<file path="src/rtl/matrix_loader_if.sv">
// Element stream into matrix_loader: one matrix element per valid/ready handshake.
interface matrix_loader_if #(
  parameter int WIDTH = 4
);
  logic             in_valid;
  logic             in_ready;
  logic [WIDTH-1:0] in_data;

  modport master (
    output in_valid,
    output in_data,
    input  in_ready
  );

  modport slave (
    input  in_valid,
    input  in_data,
    output in_ready
  );
endinterface

</file>
<file path="src/rtl/matrix_loader.sv">
// Assembles a SIZE x SIZE matrix from a row-major element stream and drives one skew pass per matrix.
// Optional ping/pong buffering when MATRIX_LOADER_DOUBLE_BUFFER_EN is defined.
//
// state  | meaning
// FILL   | accepting elements into the buffer, ena/ena_cells low
// STREAM | matrix held stable, ena/ena_cells high for 2*SIZE-1 cycles
// GAP    | one cycle of ena without ena_cells so the downstream skew counter returns to 0
module matrix_loader #(
  parameter int WIDTH = 4,
  parameter int SIZE  = 3
) (
  input  logic             clock,
  input  logic             reset,
  matrix_loader_if.slave   stream,
  input  logic             abort,
  output logic [WIDTH-1:0] matrix_out [SIZE-1:0][SIZE-1:0],
  output logic             ena,
  output logic             ena_cells,
  output logic             busy,
  output logic             pass_done
);

  localparam int NELEM     = SIZE * SIZE;
  localparam int CW        = $clog2(NELEM + 1);
  localparam int RW        = $clog2(SIZE);
  localparam int PASS_LAST = 2 * SIZE - 2;
  localparam int PW        = $clog2(PASS_LAST + 1);

  typedef enum logic [1:0] {FILL, STREAM, GAP} state_t;

  state_t        state;
  logic [CW-1:0] elem_cnt;
  logic [RW-1:0] row_idx;
  logic [RW-1:0] col_idx;
  logic [PW-1:0] pass_cnt;
  logic          ready_q;
  logic          accept;
  logic          last_elem;

  // abort gates the handshake directly so an element offered in the abort cycle is never consumed
  assign stream.in_ready = ready_q & ~abort;
  assign accept          = stream.in_valid & stream.in_ready;
  assign last_elem       = (elem_cnt == CW'(NELEM - 1));

`ifdef MATRIX_LOADER_DOUBLE_BUFFER_EN
  logic             rd_bank;
  logic             wr_bank;
  logic             wr_full;
  logic [WIDTH-1:0] mem [1:0][SIZE-1:0][SIZE-1:0];

  assign wr_bank = ~rd_bank;

  always_ff @(posedge clock or posedge reset) begin
    if (reset) begin
      for (int b = 0; b < 2; b++)
        for (int r = 0; r < SIZE; r++)
          for (int c = 0; c < SIZE; c++)
            mem[b][r][c] <= '0;
    end else if (accept) begin
      mem[wr_bank][row_idx][col_idx] <= stream.in_data;
    end
  end

  always_comb begin
    for (int r = 0; r < SIZE; r++)
      for (int c = 0; c < SIZE; c++)
        matrix_out[r][c] = mem[rd_bank][r][c];
  end
`else
  logic [WIDTH-1:0] mem [SIZE-1:0][SIZE-1:0];

  always_ff @(posedge clock or posedge reset) begin
    if (reset) begin
      for (int r = 0; r < SIZE; r++)
        for (int c = 0; c < SIZE; c++)
          mem[r][c] <= '0;
    end else if (accept) begin
      mem[row_idx][col_idx] <= stream.in_data;
    end
  end

  always_comb begin
    for (int r = 0; r < SIZE; r++)
      for (int c = 0; c < SIZE; c++)
        matrix_out[r][c] = mem[r][c];
  end
`endif

  always_ff @(posedge clock or posedge reset) begin
    if (reset) begin
      state     <= FILL;
      elem_cnt  <= '0;
      row_idx   <= '0;
      col_idx   <= '0;
      pass_cnt  <= '0;
      ready_q   <= 1'b1;
      ena       <= 1'b0;
      ena_cells <= 1'b0;
      busy      <= 1'b0;
      pass_done <= 1'b0;
`ifdef MATRIX_LOADER_DOUBLE_BUFFER_EN
      rd_bank   <= 1'b0;
      wr_full   <= 1'b0;
`endif
    end else if (abort) begin
      state     <= FILL;
      elem_cnt  <= '0;
      row_idx   <= '0;
      col_idx   <= '0;
      pass_cnt  <= '0;
      ready_q   <= 1'b1;
      ena       <= 1'b0;
      ena_cells <= 1'b0;
      busy      <= 1'b0;
      pass_done <= 1'b0;
`ifdef MATRIX_LOADER_DOUBLE_BUFFER_EN
      wr_full   <= 1'b0;
`endif
    end else begin
      if (accept) begin
        if (last_elem) begin
          elem_cnt <= '0;
          row_idx  <= '0;
          col_idx  <= '0;
        end else begin
          elem_cnt <= elem_cnt + CW'(1);
          if (col_idx == RW'(SIZE - 1)) begin
            col_idx <= '0;
            row_idx <= row_idx + RW'(1);
          end else begin
            col_idx <= col_idx + RW'(1);
          end
        end
      end

      case (state)
        FILL: begin
          if (accept && last_elem) begin
            state     <= STREAM;
            pass_cnt  <= '0;
            ena       <= 1'b1;
            ena_cells <= 1'b1;
            busy      <= 1'b1;
`ifdef MATRIX_LOADER_DOUBLE_BUFFER_EN
            rd_bank   <= ~rd_bank;
            ready_q   <= 1'b1;
`else
            ready_q   <= 1'b0;
`endif
          end
        end

        STREAM: begin
          if (pass_cnt == PW'(PASS_LAST)) begin
            state     <= GAP;
            pass_cnt  <= '0;
            ena_cells <= 1'b0;
            pass_done <= 1'b0;
          end else begin
            pass_cnt  <= pass_cnt + PW'(1);
            pass_done <= (pass_cnt == PW'(PASS_LAST - 1));
          end
`ifdef MATRIX_LOADER_DOUBLE_BUFFER_EN
          if (accept && last_elem) begin
            wr_full <= 1'b1;
            ready_q <= 1'b0;
          end
`endif
        end

        GAP: begin
`ifdef MATRIX_LOADER_DOUBLE_BUFFER_EN
          // a bank completed during this very cycle counts as full
          if (wr_full || (accept && last_elem)) begin
            state     <= STREAM;
            rd_bank   <= ~rd_bank;
            wr_full   <= 1'b0;
            ready_q   <= 1'b1;
            ena_cells <= 1'b1;
          end else begin
            state     <= FILL;
            ena       <= 1'b0;
            busy      <= 1'b0;
          end
`else
          state   <= FILL;
          ena     <= 1'b0;
          busy    <= 1'b0;
          ready_q <= 1'b1;
`endif
        end

        default: state <= FILL;
      endcase
    end
  end

endmodule
</file>
<file path="src/flat_wrapper.sv">
// flat-port wrapper written by rule: the top's interface ports become plain ports
module matrix_loader_flat 
#(
  parameter int WIDTH = 4,
  parameter int SIZE  = 3
)
  (clock, reset, abort, matrix_out, ena, ena_cells, busy, pass_done, stream_in_valid, stream_in_data, stream_in_ready);
  matrix_loader_if #(.WIDTH(WIDTH)) stream_i ();
  input  logic clock;
  input  logic reset;
  input  logic abort;
  output logic [WIDTH-1:0] matrix_out[SIZE-1:0][SIZE-1:0];
  output logic ena;
  output logic ena_cells;
  output logic busy;
  output logic pass_done;
  input wire logic [$bits(stream_i.in_valid)-1:0] stream_in_valid;
  input wire logic [$bits(stream_i.in_data)-1:0] stream_in_data;
  output wire logic [$bits(stream_i.in_ready)-1:0] stream_in_ready;
  assign stream_i.in_valid = stream_in_valid;
  assign stream_i.in_data = stream_in_data;
  assign stream_in_ready = stream_i.in_ready;
  matrix_loader #(.WIDTH(WIDTH), .SIZE(SIZE)) u_core (.clock(clock), .reset(reset), .stream(stream_i), .abort(abort), .matrix_out(matrix_out), .ena(ena), .ena_cells(ena_cells), .busy(busy), .pass_done(pass_done));
endmodule
</file>
<file path="config.mk">
export PLATFORM = ihp-sg13g2
export DESIGN_NAME = matrix_loader_flat
export DESIGN_NICKNAME = d
export VERILOG_FILES = /design/src/rtl/matrix_loader_if.sv /design/src/rtl/matrix_loader.sv /design/src/flat_wrapper.sv
export SDC_FILE = /design/constraint.sdc
export NUM_CORES = 1
export LEC_CHECK = 0
export BUFFER_PORTS_ARGS = -buffer_cell sg13g2_buf_2
export CAP_MARGIN = 10
export CORE_AREA = 20 20 113 116
export DETAILED_ROUTE_END_ITERATION = 8
export DIE_AREA = 0 0 133 136
export GPL_TIMING_DRIVEN = 1
export PLACE_DENSITY = 0.76
export SLEW_MARGIN = 10
export SYNTH_ARGS = -nofsm -noshare
export SYNTH_HDL_FRONTEND = slang
export SYNTH_SLANG_ARGS = --single-unit
</file>
<file path="constraint.sdc">
create_clock -name clock -period 1.15 [get_ports clock]
set_clock_uncertainty 0.05 [all_clocks]
set_input_delay 0.0575 -clock clock [delete_from_list [all_inputs] [get_ports clock]]
set_output_delay 0.0575 -clock clock [all_outputs]
set_load 0.01 [all_outputs]
</file>
# After elaboration in Yosys (flattened, before gate mapping)
# Index checks and enable logic that the tools add are counted.
[totals]
ff_bits = 53
inputBits = 8
wordCells = 87
output_inout_bits = 41
[classes]
n_mux = 36
order_cmp = 4
add_sub_neg = 4
reduce_logical = 14
bitwise_logic = 3
n_eq_ne = 8
[op_table]
columns = ["cell", "n"]
rows = [
  ["bitwise mux 36 bit", 1],
  ["demux 12 bit (select 2 bit)", 1],
  ["two-way mux 2 bit", 11],
  ["two-way mux 4 bit", 4],
  ["two-way mux 12 bit", 1],
  ["two-way mux 1 bit", 9],
  ["two-way mux 3 bit", 3],
  ["nonzero test 3 bit", 3],
  ["demux 4 bit (select 2 bit)", 1],
  ["AND reduction 2 bit", 4],
  ["less-than comparator 2 x 3 -> 1 bit, second input constant", 2],
  ["!= test 3 x 2 -> 1 bit, second input constant", 2],
  ["one-hot mux 1 bit (2 select lines)", 3],
  ["one-hot mux 3 bit (2 select lines)", 1],
  ["adder 2 x 1 -> 2 bit, second input constant", 2],
  ["adder 4 x 1 -> 4 bit, second input constant", 1],
  ["equality test 2 bit, second input constant", 2],
  ["equality test 4 bit, second input constant", 1],
  ["greater-or-equal comparator 2 x 1 -> 1 bit, second input constant", 2],
  ["one-hot mux 2 bit (2 select lines)", 1],
  ["nonzero test 2 bit", 2],
  ["adder 3 x 1 -> 3 bit, second input constant", 1],
  ["equality test 3 x 2 -> 1 bit, second input constant", 1],
  ["equality test 3 bit, second input constant", 1],
  ["other kinds (6)", 9],
]

# Depth between registers and ports, before layout
[logic_depth]
word_depth = 7
ltp_mapped = 5
ltp_nobuf = 4

# Worst setup path before layout
# OpenSTA, ideal clock, no wires.
[synth_timing]
path_kind = "reg2reg"
from = "register u_core.ready_q"
to = "register u_core.mem (netlist bit u_core.matrix_out[20])"
path_slack_ps = 63
path_stages_with_launch = 5
setup_time_ps = 122
n_path_buf = 0
synth_period_minus_slack_ps = 1087
t_arrival_ps = 916
path_cell_list = "dfrbpq_1 > nor2_2 > nand4_1 > nor2_2 > mux2_1"
[synth_via]
elab_chain_cells = 2
[synth_lines]
columns = ["element", "line_no", "text"]
rows = [
  ["from (decl)", "matrix_loader.sv:36", "logic ready_q;"],
  ["from (signal assigned)", "matrix_loader.sv:96", "ready_q <= 1'b1;"],
  ["from (signal assigned)", "matrix_loader.sv:111", "ready_q <= 1'b1;"],
  ["from (signal assigned)", "matrix_loader.sv:148", "ready_q <= 1'b0;"],
  ["AND 1 bit", "matrix_loader.sv:41", "assign stream.in_ready = ready_q & ~abort;"],
  ["via stream_in_ready", "flat_wrapper.sv:19", "output wire logic [$bits(stream_i.in_ready)-1:0] stream_in_ready;"],
  ["AND 1 bit", "matrix_loader.sv:42", "assign accept = stream.in_valid & stream.in_ready;"],
  ["to (signal, indexed assignment)", "matrix_loader.sv:78", "mem[row_idx][col_idx] <= stream.in_data;"],
  ["to (decl)", "matrix_loader.sv:70", "logic [WIDTH-1:0] mem [SIZE-1:0][SIZE-1:0];"],
]
# The timed path passes the listed nets, and every way through them passes these cells.
# A chain may end at the register's enable or synchronous reset.

# Worst setup path in the final report
[layout_timing]
from = "register u_core.ready_q"
to = "register u_core.mem (netlist bit u_core.matrix_out[5])"
[layout_via]
elab_chain_cells = 2
[layout_lines]
columns = ["element", "line_no"]
rows = [
  ["AND 1 bit", "matrix_loader.sv:41"],
  ["AND 1 bit", "matrix_loader.sv:42"],
]
# Every way passes these cells.

==> results.py <==
metrics = {
    "run_status": {
        "status": "complete, no violations",
    },
    "routing": {
        "drt_iter0_markers": 100,
        "dr.pass1.iters": 4,
        "drc": 0,
        "post_drt_wl_per_cell_um": 26.6,
        "via_per_inst": 5.90,
        "postRouteWirelength_mm": 7.20,
        "vias": 1600,
        "final_antenna_net_count": 0,
    },
    "floorplanning": {
        "die_w_um": 133,
        "nWellTaps": 0,
        "fp.dieArea_sq_mm": 0.0181,
        "core_sq_mm": 0.00840,
        "initial_core_util_pct": 49.3,
        "die_height_um": 136,
        "num_io_pins": 49,
        "fp-row-count": 24,
    },
    "sta": {
        "whs_ns": 0.0246,
        "period_minus_slack_ns": 1.07,
        "hold_violations": 0,
        "fin_crit_sh_pct": 92.8,
        "maxSlewHeadroom_pct": 89.5,
        "rsz0062_at_grt": "false",
        "fmax_ghz": 0.937,
        "drv_fanout": 0,
        "fin_tns_setup_ns": 0,
        "fin_ws_ns": 0.0823,
        "setup_viol": 0,
        "finalMaxSlewViolations": 0,
        "tightest_slew_ns": 0.263,
    },
    "global_routing": {
        "grt_max_degree": 9,
        "grtUsageTotal_pct": 5.66,
        "grt_pass1_wl_mm": 11.2,
        "grt.overflow.total": 0,
        "first_global_vias": 1722,
        "antenna_found_initial": 0,
    },
    "logic_synthesis": {
        "netlist_instances": 189,
        "ys_types": 24,
        "synth_top_area_share_pct": 62.7,
        "syn-num-nets": 197,
        "synth_common_cells": "dfrbpq_1, mux2_1, nand2_1",
        "synth-seq-cells": 53,
        "synth_warnings": 1,
        "synthTopCellsByArea": "dfrbpq_1, mux2_1, a21oi_1, nand2b_1, o21ai_1",
        "avgSynthCellArea_sq_um": 21.9,
        "synth_top_area_cell": "dfrbpq_1",
        "syn_area_sq_mm": 0.00414,
        "ys_seq_area_share_pct": 62.7,
        "yosys.cell_count.top_type": "dfrbpq_1",
        "synthFlopType": "dfrbpq_1",
    },
    "critical_path": {
        "critPathArrivalTime_ns": 1.13,
        "worstPathMaxFanout": 6,
        "crit_path_start_kind": "register",
        "cp-end-kind": "register",
        "cp_data_required_time_ns": 1.21,
        "critical_path_class": "register to register",
    },
    "cts": {
        "cts_root_buffer": "buf_4",
        "clk_pin_slew_ns": 0.05,
        "cts_resized": 0,
        "cts_setup_buffers": 0,
        "clockBufferDepth": 2,
        "cts_buffers": 9,
        "cts.sinks": 53,
        "htree_levels": 3,
        "clkLatencyLatePin_ns": 0.23,
        "cts_tree": "done",
    },
    "job": {
        "cap_violations": 0,
    },
    "finish": {
        "num_antenna_cells": 0,
        "nFillCells": 434,
        "nets": 278,
        "drive_above_1_share_pct": 24.4,
        "area_delta_synth_final_pct": 18.9,
    },
    "placed_design": {
        "dp_hpwl_mm": 5.55,
        "globalplace.congestion": 0.504,
        "pre_cts_ws_ns": 0.0971,
        "numPortBuffers": 48,
    },
    "power_and_ir_drop": {
        "vdd_ir_drop_max_v": 0.00407,
        "pwr_density_cell_mw_per_mm2": 769,
        "p_leak_nw": 245,
    },
    "min_path": {
        "hold_class": "input port to async pin",
    },
}
[metrics by stage]
stage               util (%)  cell area [sq um]  std cells  total power, mW
detailed placement      56.1               4710        255             3.16
finish                  58.6               4930        271             3.79
global placement        56.1               4710        255             3.15
floorplan                  -               4140        189             2.96
CTS                     58.6               4930        271             3.82
global route            58.6               4930        271             3.92
[cell usage in the layout, fill, tap and decap left out]
master         netlist  routed
a21o_1               1       1
a21oi_1              9       9
a221oi_1             1       1
a22oi_1              2       2
and4_1               1       1
buf_1                3      19
buf_2                2      52
buf_4                0       9
dfrbpq_1            53      53
dlygate4sd3_1        0       4
inv_1               10      12
inv_2                0       1
mux2_1              36      36
nand2_1             11      11
nand2b_1             9       9
nand3_1              6       6
nand4_1              6       6
nor2_1               8       8
nor2_2               4       4
nor2b_1              5       5
nor3_1               4       4
nor4_1               1       1
o21ai_1              9       9
or2_1                3       3
or3_1                2       2
or4_1                1       1
xor2_1               2       2
[layout make-up]
type | count | area (sq um) | area share (%)
Sequential cell | 53 | 2600 | 52.7
Multi-Input combinational cell | 121 | 1450 | 29.5
Timing Repair Buffer | 75 | 675 | 13.7
Clock buffer | 9 | 131 | 2.65
Inverter | 10 | 56.2 | 1.14
Clock inverter | 3 | 16.3 | 0.331
[what timing repair did]
action                     CTS  global route
hold endpoints to repair     5             0
hold buffers                 4             0
setup endpoints to repair    0             2
[sequential cells by signal (all words and copies together) (netlist names)]
signal / flops
u_core.row_idx: 2
u_core.ena_cells: 1
u_core.ready_q: 1
u_core.matrix_out: 36
u_core.col_idx: 2
u_core.ena: 1
u_core.pass_done: 1
u_core.pass_cnt: 3
u_core.elem_cnt: 4
u_core.state: 2
[cell families after synthesis]
logic type / synth area share [%]
compound gates: 5.12
xor+xnor: 0.701
buf+inv: 2.28
flops: 62.7
mux: 15.8
simple gates: 13.4
[where the power goes]
group          internal, mW  switching [mW]  total (mW)
combinational         0.191           0.166       0.357
sequential             2.70          0.0598        2.76
clock                 0.296           0.373       0.669
total                  3.19           0.599        3.79
[worst paths after layout]
kind,startpoint,endpoint,slack (ns),cells after the start
max,u_core.ready_q,u_core.matrix_out[5],0.08,4
min,reset,u_core.pass_cnt[2],0.02,2
max reg2reg,u_core.ready_q,u_core.matrix_out[5],0.08,4
min reg2reg,u_core.ena,u_core.ena,0.26,2
max in group asynchronous,reset,u_core.matrix_out[20],0.63,4
min in group clock,stream_in_valid,u_core.ready_q,0.03,3
[metal layers]
metal	routed length [um]	vias to the layer above	global-route usage (%)
Metal1	-	865	-
Metal4	63	0	0
Metal2	3930	719	14.4
Metal5	0	-	0
Metal3	3210	16	8.99
[critical path: stages, from the launching register on]
cell and delay, ns:
dfrbpq_1 0.19, nor2_2 0.12, and4_1 0.24, nand2_1 0.18
mux2_1 0.17
(Power assumes the default switching activity.)
